**src/rtl/ram_bank.sv**
```systemverilog
// ram_bank: single-port synchronous RAM with per-byte write enables, 1- or 2-cycle
// read latency and a post-reset clear engine. Optional per-byte parity: `define RAM_PARITY_EN.
module ram_bank #(
    parameter int DATA_WIDTH     = 8,
    parameter int ADDR_WIDTH     = 16,
    parameter int DEPTH          = 256,
    parameter int READ_LATENCY   = 1,
    parameter int CLEAR_ON_RESET = 1
) (
    input  logic                    clk,
    input  logic                    rst_n,
    input  logic [ADDR_WIDTH-1:0]   address,
    input  logic [DATA_WIDTH-1:0]   data_in,
    input  logic [DATA_WIDTH/8-1:0] byte_en,
    input  logic                    write_enable,
    input  logic                    read_enable,
    output logic                    ready,
    output logic [DATA_WIDTH-1:0]   data_out,
    output logic                    read_valid
`ifdef RAM_PARITY_EN
    ,
    output logic                    parity_err
`endif
);

    localparam int NB    = DATA_WIDTH / 8;
    localparam int IDX_W = (DEPTH > 1) ? $clog2(DEPTH) : 1;
    localparam logic [IDX_W-1:0]    LAST_IDX = IDX_W'(DEPTH - 1);
    localparam logic [ADDR_WIDTH:0] DEPTH_X  = (ADDR_WIDTH + 1)'(DEPTH);

    typedef enum logic {
        ST_CLEAR = 1'b0,
        ST_IDLE  = 1'b1
    } state_t;

    state_t           state_q, state_d;
    logic [IDX_W-1:0] clr_cnt_q, clr_cnt_d;
    logic             clearing;
    logic             in_range;
    logic [IDX_W-1:0] idx;
    logic [IDX_W-1:0] wr_idx;
    logic             acc_wr;
    logic             acc_rd;
    logic             rd_v1_q;
    logic [DATA_WIDTH-1:0] rd_s1;
`ifdef RAM_PARITY_EN
    logic [NB-1:0]    par_mm;
`endif

    always_ff @(posedge clk or negedge rst_n) begin
        if (!rst_n) begin
            state_q   <= ST_CLEAR;
            clr_cnt_q <= '0;
        end else begin
            state_q   <= state_d;
            clr_cnt_q <= clr_cnt_d;
        end
    end

    always_comb begin
        state_d   = state_q;
        clr_cnt_d = clr_cnt_q;
        case (state_q)
            ST_CLEAR: begin
                if (CLEAR_ON_RESET != 0) begin
                    clr_cnt_d = clr_cnt_q + 1'b1;
                    if (clr_cnt_q == LAST_IDX) begin
                        state_d   = ST_IDLE;
                        clr_cnt_d = '0;
                    end
                end else begin
                    state_d = ST_IDLE;
                end
            end
            default: ;
        endcase
    end

    always_comb begin
        ready    = 1'b0;
        clearing = 1'b0;
        case (state_q)
            ST_CLEAR: clearing = (CLEAR_ON_RESET != 0);
            ST_IDLE:  ready    = 1'b1;
            default:  ;
        endcase
    end

    assign in_range = ({1'b0, address} < DEPTH_X);
    assign idx      = address[IDX_W-1:0];
    assign acc_wr   = ready & write_enable & in_range;
    assign acc_rd   = ready & read_enable;
    assign wr_idx   = clearing ? clr_cnt_q : idx;

    // Each byte lane is its own array so per-byte enables map onto plain memories;
    // the read register samples before the write lands, giving read-first behaviour.
    for (genvar gi = 0; gi < NB; gi++) begin : g_lane
        logic [7:0] mem_q [DEPTH];
        logic [7:0] rd_q;
        logic       lane_we;
        logic [7:0] lane_wd;

        assign lane_we = clearing | (acc_wr & byte_en[gi]);
        assign lane_wd = clearing ? 8'h00 : data_in[8*gi +: 8];

        always_ff @(posedge clk) begin
            if (lane_we) begin
                mem_q[wr_idx] <= lane_wd;
            end
        end

        always_ff @(posedge clk or negedge rst_n) begin
            if (!rst_n) begin
                rd_q <= '0;
            end else if (acc_rd) begin
                rd_q <= in_range ? mem_q[idx] : 8'h00;
            end
        end

        assign rd_s1[8*gi +: 8] = rd_q;

`ifdef RAM_PARITY_EN
        logic par_mem_q [DEPTH];
        logic par_rd_q;

        always_ff @(posedge clk) begin
            if (lane_we) begin
                par_mem_q[wr_idx] <= ^lane_wd;
            end
        end

        always_ff @(posedge clk or negedge rst_n) begin
            if (!rst_n) begin
                par_rd_q <= 1'b0;
            end else if (acc_rd) begin
                par_rd_q <= in_range ? par_mem_q[idx] : 1'b0;
            end
        end

        assign par_mm[gi] = (^rd_q) != par_rd_q;
`endif
    end

    always_ff @(posedge clk or negedge rst_n) begin
        if (!rst_n) begin
            rd_v1_q <= 1'b0;
        end else begin
            rd_v1_q <= acc_rd;
        end
    end

    if (READ_LATENCY == 2) begin : g_lat2
        logic [DATA_WIDTH-1:0] dout_q;
        logic                  vld_q;

        always_ff @(posedge clk or negedge rst_n) begin
            if (!rst_n) begin
                dout_q <= '0;
                vld_q  <= 1'b0;
            end else begin
                vld_q <= rd_v1_q;
                if (rd_v1_q) begin
                    dout_q <= rd_s1;
                end
            end
        end

        assign data_out   = dout_q;
        assign read_valid = vld_q;

`ifdef RAM_PARITY_EN
        logic perr_q;

        always_ff @(posedge clk or negedge rst_n) begin
            if (!rst_n) begin
                perr_q <= 1'b0;
            end else begin
                perr_q <= rd_v1_q & (|par_mm);
            end
        end

        assign parity_err = perr_q;
`endif
    end else begin : g_lat1
        assign data_out   = rd_s1;
        assign read_valid = rd_v1_q;
`ifdef RAM_PARITY_EN
        assign parity_err = rd_v1_q & (|par_mm);
`endif
    end

endmodule
```
**config.mk**
```make
export PLATFORM = asap7
export DESIGN_NAME = ram_bank
export DESIGN_NICKNAME = d
export VERILOG_FILES = /design/src/rtl/ram_bank.sv
export SDC_FILE = /design/constraint.sdc
export NUM_CORES = 2
export LEC_CHECK = 0
export BUFFER_PORTS_ARGS = -buffer_cell BUFx4_ASAP7_75t_R
export CAP_MARGIN = 25
export CORE_MARGIN = 1
export CORE_UTILIZATION = 50
export CORNER = BC
export CTS_BUF_LIST = BUFx2_ASAP7_75t_R
export DETAILED_ROUTE_END_ITERATION = 10
export PLACE_DENSITY = 0.71
export SLEW_MARGIN = 20
export SYNTH_ARGS = -nofsm -noshare
export SYNTH_HDL_FRONTEND = slang
export SYNTH_SLANG_ARGS = --single-unit
```
**constraint.sdc**
```tcl
# times in ps, capacitances in fF
create_clock -name clk -period 740 [get_ports clk]
set_input_delay 111 -clock clk [delete_from_list [all_inputs] [get_ports clk]]
set_output_delay 111 -clock clk [all_outputs]
set_load 10 [all_outputs]
```
**asap7_excerpts/config.mk**
```make
# Some lines of asap7/config.mk
# The design's config.mk overrides what is set with ?=.
export DONT_USE_CELLS          = *x1p*_ASAP7* *xp*_ASAP7*
export DONT_USE_CELLS          += SDF* ICG*
export IO_PLACER_H             ?= M4
export IO_PLACER_V             ?= M5
export MIN_ROUTING_LAYER       ?= M2
export MIN_CLK_ROUTING_LAYER   ?= M4
export MAX_ROUTING_LAYER       ?= M7
```
**asap7_excerpts/tech.lef**
```lef
# Some lines of asap7/lef/asap7_tech_1x_201209.lef
LAYER M1
  TYPE ROUTING ;
  DIRECTION VERTICAL ;
  PITCH 0.036 ;
  WIDTH 0.018 ;
END M1
LAYER M2
  TYPE ROUTING ;
  DIRECTION HORIZONTAL ;
  WIDTH 0.018 ;
  PITCH 0.045 0.036 ;
END M2
LAYER M3
  TYPE ROUTING ;
  DIRECTION VERTICAL ;
  PITCH 0.036 ;
  WIDTH 0.018 ;
END M3
LAYER M4
  TYPE ROUTING ;
  DIRECTION HORIZONTAL ;
  PITCH 0.048 ;
  WIDTH 0.024 ;
END M4
LAYER M5
  TYPE ROUTING ;
  DIRECTION VERTICAL ;
  PITCH 0.048 ;
  WIDTH 0.024 ;
END M5
LAYER M6
  TYPE ROUTING ;
  DIRECTION HORIZONTAL ;
  PITCH 0.064 ;
  WIDTH 0.032 ;
END M6
LAYER M7
  TYPE ROUTING ;
  DIRECTION VERTICAL ;
  PITCH 0.064 ;
  WIDTH 0.032 ;
  TYPE ROUTING ;
  DIRECTION VERTICAL ;
END M7
# Some lines of asap7/lef/asap7sc7p5t_28_R_1x_220121a.lef
SITE asap7sc7p5t
  CLASS CORE ;
  SIZE 0.054 BY 0.270 ;
END asap7sc7p5t
```
**asap7_excerpts/setRC.tcl**
```tcl
# Some lines of asap7/setRC.tcl
# kohm/um and fF/um, for estimates until the routed wires are extracted.
set_layer_rc -layer M2 -resistance 4.62311E-02 -capacitance 1.84542E-01
set_layer_rc -layer M3 -resistance 3.63251E-02 -capacitance 1.53955E-01
set_layer_rc -layer M4 -resistance 2.03083E-02 -capacitance 1.89434E-01
set_layer_rc -layer M5 -resistance 1.93005E-02 -capacitance 1.71593E-01
set_layer_rc -layer M6 -resistance 1.18619E-02 -capacitance 1.76146E-01
set_layer_rc -layer M7 -resistance 1.25311E-02 -capacitance 1.47030E-01
set_wire_rc -signal -resistance 3.23151E-02 -capacitance 1.73323E-01
set_wire_rc -clock -resistance 5.13971E-02 -capacitance 1.44549E-01
```
**asap7_excerpts/cells.lib**
```liberty
/* Excerpt of the cell library that the flow read, with its values unchanged. It holds, for a
   selection of cell families, the type with the most total area after synthesis. Some cells of the
   worst setup path after synthesis are included. Delay tables are given for some arcs of that path,
   cut to the rows and columns near its slews and loads. Further tables are examples, with their
   first few index points only. Units and nominal conditions, the same in each file, are given once.
   Other cells, attributes and tables are omitted. */
/* asap7/lib/NLDM/asap7sc7p5t_AO_RVT_FF_nldm_211120.lib.gz */
library (asap7sc7p5t_AO_RVT_FF_nldm_211120) {
  delay_model : table_lookup;
  capacitive_load_unit (1,ff);
  leakage_power_unit : "1pW";
  time_unit : "1ps";
  voltage_unit : "1V";
  nom_temperature : 0;
  nom_voltage : 0.77;
  operating_conditions (PVT_0P77V_0C) {
    process : 1;
    temperature : 0;
    voltage : 0.77;
  }
  cell (AO21x1_ASAP7_75t_R) {
    area : 0.08748;
    leakage_power () {
      value : 82.0151;
    }
    pin (Y) {
      direction : output;
      function : "(A1 * A2) + (B)";
      max_capacitance : 46.08;
    }
    pin (A1) {
      direction : input;
      capacitance : 0.620008;
    }
    pin (A2) {
      direction : input;
      capacitance : 0.634173;
    }
    pin (B) {
      direction : input;
      capacitance : 0.634463;
    }
  }
}
/* asap7/lib/NLDM/asap7sc7p5t_INVBUF_RVT_FF_nldm_220122.lib.gz */
library (asap7sc7p5t_INVBUF_RVT_FF_nldm_211120) {
  lu_table_template (delay_template_7x7_x1) {
    variable_1 : input_net_transition;
    variable_2 : total_output_net_capacitance;
  }
  cell (BUFx2_ASAP7_75t_R) {
    area : 0.0729;
    leakage_power () {
      value : 86.9786;
    }
    pin (Y) {
      direction : output;
      function : "A";
      max_capacitance : 92.16;
      timing () {
        related_pin : "A";
        timing_sense : positive_unate;
        timing_type : combinational;
        cell_rise (delay_template_7x7_x1) {
          index_1 ("5, 10");
          index_2 ("2.88, 5.76, 11.52, 23.04");
          values ( \
            "15.1458, 19.2469, 27.0069, 42.2618", \
            "16.6819, 20.7855, 28.5441, 43.7948" \
          );
        }
      }
    }
    pin (A) {
      direction : input;
      capacitance : 0.577042;
    }
  }
  cell (INVx1_ASAP7_75t_R) {
    area : 0.04374;
    pin (Y) {
      direction : output;
      function : "!A";
      max_capacitance : 46.08;
      timing () {
        related_pin : "A";
        timing_sense : negative_unate;
        timing_type : combinational;
        cell_rise (delay_template_7x7_x1) {
          index_1 ("10, 20");
          index_2 ("2.88, 5.76");
          values ( \
            "12.5882, 20.1878", \
            "16.0743, 23.6779" \
          );
        }
      }
    }
    pin (A) {
      direction : input;
      capacitance : 0.683716;
    }
  }
}
/* asap7/lib/NLDM/asap7sc7p5t_OA_RVT_FF_nldm_211120.lib.gz */
library (asap7sc7p5t_OA_RVT_FF_nldm_211120) {
  lu_table_template (delay_template_7x7_x1) {
    variable_1 : input_net_transition;
    variable_2 : total_output_net_capacitance;
  }
  cell (OA211x2_ASAP7_75t_R) {
    area : 0.11664;
    leakage_power () {
      value : 109.87;
    }
    pin (Y) {
      direction : output;
      function : "(A1 * B * C) + (A2 * B * C)";
      max_capacitance : 92.16;
    }
    pin (A1) {
      direction : input;
      capacitance : 0.541166;
    }
    pin (A2) {
      direction : input;
      capacitance : 0.570419;
    }
    pin (B) {
      direction : input;
      capacitance : 0.437017;
    }
    pin (C) {
      direction : input;
      capacitance : 0.447261;
    }
  }
  cell (OAI21x1_ASAP7_75t_R) {
    area : 0.11664;
    pin (Y) {
      direction : output;
      function : "(!A1 * !A2) + (!B)";
      max_capacitance : 46.08;
      timing () {
        related_pin : "A2";
        timing_sense : negative_unate;
        timing_type : combinational;
        cell_fall (delay_template_7x7_x1) {
          index_1 ("10, 20, 40");
          index_2 ("2.88, 5.76, 11.52");
          values ( \
            "11.5487, 17.3292, 28.7951", \
            "13.3661, 19.3591, 30.8321", \
            "16.1787, 22.8269, 34.9538" \
          );
        }
      }
    }
    pin (A1) {
      direction : input;
      capacitance : 1.23921;
    }
    pin (A2) {
      direction : input;
      capacitance : 1.07892;
    }
    pin (B) {
      direction : input;
      capacitance : 1.37889;
    }
  }
}
/* asap7/lib/NLDM/asap7sc7p5t_SIMPLE_RVT_FF_nldm_211120.lib.gz */
library (asap7sc7p5t_SIMPLE_RVT_FF_nldm_250407) {
  lu_table_template (delay_template_7x7) {
    variable_1 : input_net_transition;
    variable_2 : total_output_net_capacitance;
  }
  cell (AND2x2_ASAP7_75t_R) {
    area : 0.08748;
    pin (Y) {
      direction : output;
      function : "(A * B)";
      max_capacitance : 92.16;
      timing () {
        related_pin : "A";
        timing_sense : positive_unate;
        timing_type : combinational;
        cell_fall (delay_template_7x7) {
          index_1 ("10, 20, 40, 80");
          index_2 ("1.44, 2.88, 5.76");
          values ( \
            "16.4898, 18.7461, 22.5859", \
            "19.8157, 22.0731, 25.917", \
            "25.0816, 27.4386, 31.3662", \
            "32.54, 35.0937, 39.1746" \
          );
        }
      }
    }
    pin (A) {
      direction : input;
      capacitance : 0.565527;
    }
    pin (B) {
      direction : input;
      capacitance : 0.577011;
    }
  }
  cell (NOR2x1_ASAP7_75t_R) {
    area : 0.08748;
    cell_leakage_power : 45.8729;
    leakage_power () {
      value : 45.8729;
    }
    pin (Y) {
      direction : output;
      function : "(!A * !B)";
      max_capacitance : 46.08;
      timing () {
        related_pin : "B";
        timing_sense : negative_unate;
        timing_type : combinational;
        cell_rise (delay_template_7x7) {
          index_1 ("10, 20");
          index_2 ("0.72, 1.44, 2.88");
          values ( \
            "7.35075, 9.4301, 13.2457", \
            "9.11875, 11.9025, 16.3684" \
          );
        }
      }
    }
    pin (A) {
      direction : input;
      capacitance : 1.08944;
    }
    pin (B) {
      direction : input;
      capacitance : 1.10419;
    }
  }
}
/* asap7/lib/NLDM/asap7sc7p5t_SEQ_RVT_FF_nldm_220123.lib */
library (asap7sc7p5t_SEQ_RVT_FF_nldm_220123) {
  power_lut_template (passive_power_template_7x1) {
    variable_1 : input_transition_time;
  }
  cell (DFFHQNx1_ASAP7_75t_R) {
    area : 0.2916;
    leakage_power () {
      value : 150.698;
    }
    pin (QN) {
      direction : output;
      function : "IQN";
      max_capacitance : 46.08;
    }
    pin (CLK) {
      direction : input;
      capacitance : 0.52201;
      internal_power () {
        when : "(!D * !QN)";
        fall_power (passive_power_template_7x1) {
          index_1 ("5, 10");
          values ( \
            "0.729938, 0.724046" \
          );
        }
      }
    }
    pin (D) {
      direction : input;
      capacitance : 0.62135;
    }
    ff (IQN,IQNN) {
      clocked_on : "CLK";
      next_state : "!D";
    }
  }
}
```
Yosys cells after proc, flatten, opt, wreduce, memory -nomap -nowiden
Memories as Yosys holds them, arrays and structs flattened.
Index checks and enable logic that the tools add are counted.
W data, S select, Z words.
{"block": "totals", "reg_bits": 18, "mem_bits_rw": 2048, "inputBits": 29, "mem_count": 1}
{"name": "g_lane[0].mem_q", "words": 256, "width": 8, "read_ports": 1, "rd_ports_with_merged_regs": 0, "wr": 1, "line_no": "98", "source": "logic [7:0] mem_q [DEPTH];"}
{"block": "classes", "n_addsub": 1, "order_cmp": 1, "eq_ne": 1, "n_mux": 10, "bitwise_logic": 5}
{"op": "$mux W8", "n": 4}
{"op": "$lt A16 B9 Y1 const B", "n": 1}
{"op": "$add A8 B1 Y8 const B", "n": 1}
{"op": "$eq A8 B8 Y1 const B", "n": 1}
{"op": "$mux W1", "n": 6}
{"op": "$and A1 B1 Y1", "n": 4}
{"op": "$or A1 B1 Y1", "n": 1}

Logic depth before layout (Yosys ltp)
{"block": "logic_depth", "word_depth": 7, "depth_mapped": 13, "ltp_nobuf": 8}

Least setup slack after synthesis
No wires, ideal clock.
{"block": "synth_path", "path_kind": "input-to-reg", "startpoint": "input port address[6]", "endpoint": "memory g_lane[0].mem_q[132][5]", "arrival_ps": 321.1, "path_slack_ps": 403.8, "path_stages": 11, "n_path_buf": 3, "path_cell_list": "BUFx2 -> INVx2 -> NAND2x1 -> OAI21x1 -> AND2x2 -> BUFx3 -> INVx1 -> NOR2x1 -> BUFx3 -> NOR2x1 -> AO21x1"}
{"block": "synth_via", "elab_chain_len": 6, "word_cells_on_any_way": 7, "classes_between": "1 x order compare; 3 x mux; 3 x bitwise"}
{"item": "from (decl)", "line_no": "12", "source": "input logic [ADDR_WIDTH-1:0] address,"}
{"item": "$lt A16 B9 Y1", "line_no": "89", "source": "assign in_range = ({1'b0, address} < DEPTH_X);"}
{"item": "$and A1 B1 Y1", "line_no": "91", "source": "assign acc_wr = ready & write_enable & in_range;"}
{"item": "$and A1 B1 Y1", "line_no": "103", "source": "assign lane_we = clearing | (acc_wr & byte_en[gi]);"}
{"item": "$or A1 B1 Y1", "line_no": "103"}
{"item": "$mux W1", "line_no": "107", "source": "if (lane_we) begin"}
{"item": "$mux W1 (not written as such)", "line_no": "108", "source": "mem_q[wr_idx] <= lane_wd;"}
{"item": "to (decl)", "line_no": "98"}
Several ways; a longest one is shown, not always the timed one.

Final worst setup path
{"block": "layout_path", "startpoint": "register state_q", "endpoint": "memory g_lane[0].mem_q[108][5]"}
{"block": "layout_via", "elab_chain_len": 7, "word_cells_on_any_way": 10, "classes_between": "6 x mux; 4 x bitwise"}
{"item": "from (decl)", "line_no": "36", "source": "state_t state_q, state_d;"}
{"item": "from (signal assigned)", "line_no": "55", "source": "state_q <= state_d;"}
{"item": "$mux W1", "line_no": "82", "source": "case (state_q)"}
{"item": "$and A1 B1 Y1 (2 in series)", "line_no": "91"}
{"item": "$and A1 B1 Y1", "line_no": "103"}
{"item": "$or A1 B1 Y1", "line_no": "103"}
{"item": "$mux W1", "line_no": "107"}
{"item": "$mux W1 (not written as such)", "line_no": "108"}
Several ways; a longest one is shown, not always the timed one.

Use of the excerpt's cells after synthesis
{"cell_type": "DFFHQNx1", "n": 2048, "total_area_um2": 597.197}
{"cell_type": "AO21x1", "n": 2424, "total_area_um2": 212.052}
{"cell_type": "NOR2x1", "n": 2070, "total_area_um2": 181.084}
{"cell_type": "OA211x2", "n": 555, "total_area_um2": 64.735}
{"cell_type": "BUFx2", "n": 729, "total_area_um2": 53.144}
{"cell_type": "AND2x2", "n": 423, "total_area_um2": 37.004}
{"cell_type": "OAI21x1", "n": 143, "total_area_um2": 16.680}
{"cell_type": "INVx1", "n": 358, "total_area_um2": 15.659}
{"cell_type": "types not in the excerpt (39)", "n": 2053, "total_area_um2": 226.792}
{"cell_type": "total", "n": 10803, "total_area_um2": 1404.346}

Worst setup path after synthesis, arc by arc
No wires, ideal clock.
{"block": "synth_path_start", "path_kind": "input-to-reg", "port_arrival_ps": 111.0}
{"cell_type": "BUFx2", "arc": "A -> Y", "edge_in_out": "rise -> rise", "in_slew_ps": 0.0, "load_cap_fF": 7.78, "cell_delay_ps": 20.4, "out_arrival_ps": 131.4}
{"cell_type": "INVx2", "arc": "A -> Y", "edge_in_out": "rise -> fall", "in_slew_ps": 25.9, "load_cap_fF": 5.28, "cell_delay_ps": 14.6, "out_arrival_ps": 146.0}
{"cell_type": "NAND2x1", "arc": "A -> Y", "edge_in_out": "fall -> rise", "in_slew_ps": 18.3, "load_cap_fF": 3.71, "cell_delay_ps": 20.4, "out_arrival_ps": 166.4}
{"cell_type": "OAI21x1", "arc": "A2 -> Y", "edge_in_out": "rise -> fall", "in_slew_ps": 28.5, "load_cap_fF": 4.83, "cell_delay_ps": 18.8, "out_arrival_ps": 185.3}
{"cell_type": "AND2x2", "arc": "A -> Y", "edge_in_out": "fall -> fall", "in_slew_ps": 28.1, "load_cap_fF": 3.86, "cell_delay_ps": 25.6, "out_arrival_ps": 210.8}
{"cell_type": "BUFx3", "arc": "A -> Y", "edge_in_out": "fall -> fall", "in_slew_ps": 13.4, "load_cap_fF": 6.56, "cell_delay_ps": 19.8, "out_arrival_ps": 230.7}
{"cell_type": "INVx1", "arc": "A -> Y", "edge_in_out": "fall -> rise", "in_slew_ps": 14.1, "load_cap_fF": 3.28, "cell_delay_ps": 15.1, "out_arrival_ps": 245.7}
{"cell_type": "NOR2x1", "arc": "A -> Y", "edge_in_out": "rise -> fall", "in_slew_ps": 22.3, "load_cap_fF": 7.31, "cell_delay_ps": 28.1, "out_arrival_ps": 273.8}
{"cell_type": "BUFx3", "arc": "A -> Y", "edge_in_out": "fall -> fall", "in_slew_ps": 41.6, "load_cap_fF": 7.25, "cell_delay_ps": 27.6, "out_arrival_ps": 301.4}
{"cell_type": "NOR2x1", "arc": "B -> Y", "edge_in_out": "fall -> rise", "in_slew_ps": 16.2, "load_cap_fF": 0.63, "cell_delay_ps": 8.1, "out_arrival_ps": 309.5}
{"cell_type": "AO21x1", "arc": "B -> Y", "edge_in_out": "rise -> rise", "in_slew_ps": 10.3, "load_cap_fF": 0.62, "cell_delay_ps": 11.6, "out_arrival_ps": 321.1}
{"block": "synth_capture", "arrival_ps": 321.1, "t_required_ps": 724.8, "path_slack_ps": 403.8}

==> summary by stage <==
STA
Static timing analysis puts the maximum clock frequency at approximately 2.1 GHz. Setup violations remaining at the end of the flow were counted as 0. The final setup skew is approximately 15 ps. Dividing the final minimum period by the clock period gives 0.639. Setup repair after global routing left no endpoint under its margin. The max-slew violation count is 0. Summed over all failing endpoints, the final setup total negative slack is 0 ps. In this run the tightest slew margin relative to its limit is 0.128. The total count of hold-check failures in the final report is 0. The worst-margin pin slew is 279 ps.

Counting I/O delays and the setup requirement, the final critical path takes 473 ps.

Status
The flow ran to the end, and the final reports show no timing, DRC or antenna violations.

Synth
The synthesis warning total is 1. The most common cell in the synthesized netlist is AO21x1. The biggest area contributor in the post-synthesis netlist is DFFHQNx1.

Ranked by total cell area, the synthesized netlist is headed by DFFHQNx1, AO21x1, NOR2x1. Synthesis produced about 11,000 cells. In this run, synthesis produced a sequential element count of 2,066. The commonest cells after synthesis are AO21x1, NOR2x1, DFFHQNx1.

The synthesized netlist occupies a cell area of roughly 1400 um^2. The proportion of synthesized chip area in sequential cells is 0.430. The fraction of post-synthesis cell area in the top cell type by area is 0.425. In this run the mean area of a mapped cell was around 0.13 um^2. Counting flops with an async set or reset pin after synthesis yields a share of 0.00871. The most common flop cell mapped by yosys is DFFHQNx1. The count of distinct cell types in the synthesized netlist is 47.

Worst setup path
The maximum fanout along the worst path is 26. The setup slack of the most critical reg-to-reg path is 267 ps. The critical path goes through INVx3 > AND2x2 > AO22x1 > NAND2x1 > OR2x2 > NOR2x1 > NOR2x1 > AO21x1. The worst setup path is launched from a flip-flop. Together, buffers and inverters on the worst path number 1.

The maximum single-stage delay on the critical path is roughly 91 ps. The family of cells with the greatest summed delay on the critical path is simple AND/OR/NAND/NOR gates. STA puts the critical path data required time at about 850 ps. Tracing the worst setup path back leads to its startpoint at state_q$_DFF_PN0_. The critical path ends at g_lane[0].mem_q[108][5]$_DFFE_PP_. In this run the critical register-to-register path is captured at g_lane[0].mem_q[108][5]$_DFFE_PP_. For the worst setup path, the data arrival time is between 500 and 600 ps. STA classifies the critical path endpoint as a flip-flop. For the worst flop-to-flop path, the logic depth is 8. The worst setup path is of the reg -> reg kind. The count of cell instances traversed by the critical path is 8.

The worst register-to-register path begins at state_q$_DFF_PN0_. Among the stages of the critical path, the cell type that occurs most often is NOR2x1. On the critical path, the stage with the largest delay is an instance of DFFASRHQNx1.

Place
The congestion estimate from routability-driven global placement came to 0.595. The HPWL after detailed placement is 20,300 um. Port buffering added 38 buffers.

Once placement completed, the tool counted placed cells totaling around 11,000.

Die
The initial standard-cell utilization of the core is 0.504. The core area is 2790 um^2. In this run the count of I/O pins placed on the die edge is 39. In this run the core area contains about 200 standard-cell rows. Measured along the x axis, the die boundary spans ~55 um. The y dimension of the die is ~55 um. The floorplan step defined a die boundary enclosing approximately 3000 um^2.

Power
The net switching fraction of the power is 0.256. The part of the total power dissipated in the clock network is 0.345. The internal portion of total power is roughly 5.3 mW. Dividing total power by cell area gives a power density of around 5000 nW/um^2. The net switching power figure is approximately 1.8 mW. For this design the static power due to leakage is approximately 890 nW. Of the total power, combinational logic draws 0.070. VDD sags by at most approximately 1500 uV.

The sequential share of power is 0.585.

Finish
The fill cell instance count of the final layout is approximately 13,000. The final instance count without filler cells is ~11,000. In the final layout, the share of cells above drive strength 1 is 0.218.

The final layout net count is approximately 10,000. The synthesis-to-finish area growth is -0.396%. The number of diodes added for antenna fixing is 0.

Clock tree
The number of setup buffers added after CTS is 0. After clock tree synthesis, the clock-pin slew on the worst setup and hold paths is 21 ps. CTS placed an instance of BUFx2 at the clock tree root. The maximum root-to-sink buffer count is 4.

The worst-skew pair later-pin latency is ~120 ps. In this run the number of H-tree levels came out at 5. TritonCTS built the clock tree. For this design, the sink count on the clock tree is a little over 2,000.

The number of clock buffers added by TritonCTS is 355.

Min path
The worst hold path belongs to the class in -> async.

Detailed routing
In the routed layout, each cell is associated on average with a via count of 8.71. After detailed routing, the average wire length per cell comes to about 3.1 um. The residual antenna-violating net count after detailed routing is 0. For this block, the routed nets add up to about 34,000 um of wire. The DRC violations left is 0. For this run, the detailed router's first-pass iteration total came to 5. The count of routing violations after the opening detailed-route iteration is around 2,400. The via count of the routed design is a little under 100k.

GRT
The combined global-route utilization of all metal layers is 0.131. The first global-routing pass estimated 49,800 um of wire. The number of global-route vias before repair is approximately 83,000.

The maximum number of pins on one net before global-route repair is between 100 and 150. The total congestion overflow after global routing is 0.

Run
The number of max-cap violations is 0.
## layer usage
metal	vias up	track usage	wire length [um]
M1	35400	-	-
M2	53400	0.319	12800
M3	6957	0.260	16100
M4	756	0.0367	4590
M5	20	0.0226	865
M6	4	0.000344	22
M7	-	0.000564	18
## state kept, by name (all words and copies together) (netlist names)
name / flops
g_lane.mem_q: 2048
clr_cnt_q: 8
data_out: 8
read_valid: 1
state_q: 1
## worst min path at each step
stage,startpoint,endpoint,slack [ps],cells past startpoint
after global placement,g_lane[0].mem_q[1][6]$_DFFE_PP_,g_lane[0].mem_q[1][6]$_DFFE_PP_,44,2
after global routing,rst_n,read_valid$_DFF_PN0_,11,4
final,rst_n,read_valid$_DFF_PN0_,29,4
after floorplan,g_lane[0].mem_q[1][1]$_DFFE_PP_,g_lane[0].mem_q[1][1]$_DFFE_PP_,43,2
after detailed placement,g_lane[0].mem_q[1][6]$_DFFE_PP_,g_lane[0].mem_q[1][6]$_DFFE_PP_,44,2
after CTS,rst_n,read_valid$_DFF_PN0_,4,3
## power groups by stage
stage / clock network, mW / logic [mW] / registers, mW
5_1_grt: 2.60 / 0.505 / 4.15
6_report: 2.45 / 0.495 / 4.15
3_5_place_dp: 0 / 0.480 / 4.32
3_3_place_gp: 0 / 0.481 / 4.32
4_1_cts: 2.45 / 0.481 / 4.16
2_1_floorplan: 0 / 0.400 / 4.32
## cell usage in the layout (no fill, tap or decap), types with 7 or more instances in the layout
cell type / n
NAND2x1: 541
OA33x2: 57
BUFx3: 60
DFFHQNx1: 2048
AND2x4: 51
AND3x1: 137
BUFx4: 36
NOR2x2: 19
AO21x1: 2424
OA222x2: 7
OA21x2: 35
AO221x1: 53
INVx2: 43
AND2x6: 7
BUFx6f: 46
OAI22x1: 14
OR4x1: 84
BUFx2: 510
INVx1: 355
OR2x2: 347
OA221x2: 17
AO33x2: 44
AOI211x1: 193
OR3x1: 48
TIEHIx1: 18
INVx3: 8
NOR2x1: 2070
DFFASRHQNx1: 18
AOI21x1: 25
OA211x2: 555
AND2x2: 415
AO32x1: 13
OAI21x1: 143
## stage by stage
| step | hold WS (ps) | cell area (um^2) | util | power (mW) | setup WS, ps |
|---|---|---|---|---|---|
| 6_report | 29.0 | 1400 | 0.502 | 7.10 | 267 |
| 5_1_grt | 11.0 | 1400 | 0.502 | 7.25 | 273 |
| 4_1_cts | 3.91 | 1400 | 0.501 | 7.08 | 290 |
| 3_5_place_dp | 44.4 | 1360 | 0.487 | 4.80 | 204 |
| 3_3_place_gp | 44.3 | 1350 | 0.486 | 4.81 | 199 |
| 2_1_floorplan | 43.3 | 1410 | - | 4.72 | 404 |
## what timing repair did
action | in CTS | in global routing
gates resized for setup | 0 | 0
endpoints found under the hold margin | 18 | 1
hold buffers | 2 | 1
## area by class of cell
class | instances | area (um^2) | area share
multi-input combinational | 7334 | 702 | 0.502
sequential | 2066 | 604 | 0.432
clock buffer | 507 | 37.0 | 0.0264
inverter | 366 | 16.4 | 0.0117
tap | 587 | 17.1 | 0.0122
timing repair buffer | 156 | 19.1 | 0.0136
clock inverter | 46 | 2.89 | 0.00206
tie | 18 | 0.787 | 0.000563
## worst reg2reg max path, delay by kind of cell, from the launching register on
family | cells | stage delay (ps)
simple gates | 5 | 273
flops | 1 | 91
buf+inv | 1 | 58
compound gates | 2 | 37
## cell families (layout without fill, tap and decap cells)
group | count (synthesis) | count (layout) | share of synthesized area
AOI/OAI and AO/OA | 3600 | 3600 | 0.262
xor gates and xnor gates | 7 | 7 | 0.000799
buffers and inverters | 1402 | 1075 | 0.0708
DFF | 2066 | 2066 | 0.430
other | 1 | 18 | 0.0000311
and+or+nand+nor | 3727 | 3727 | 0.236
(Power assumes the default switching activity.)
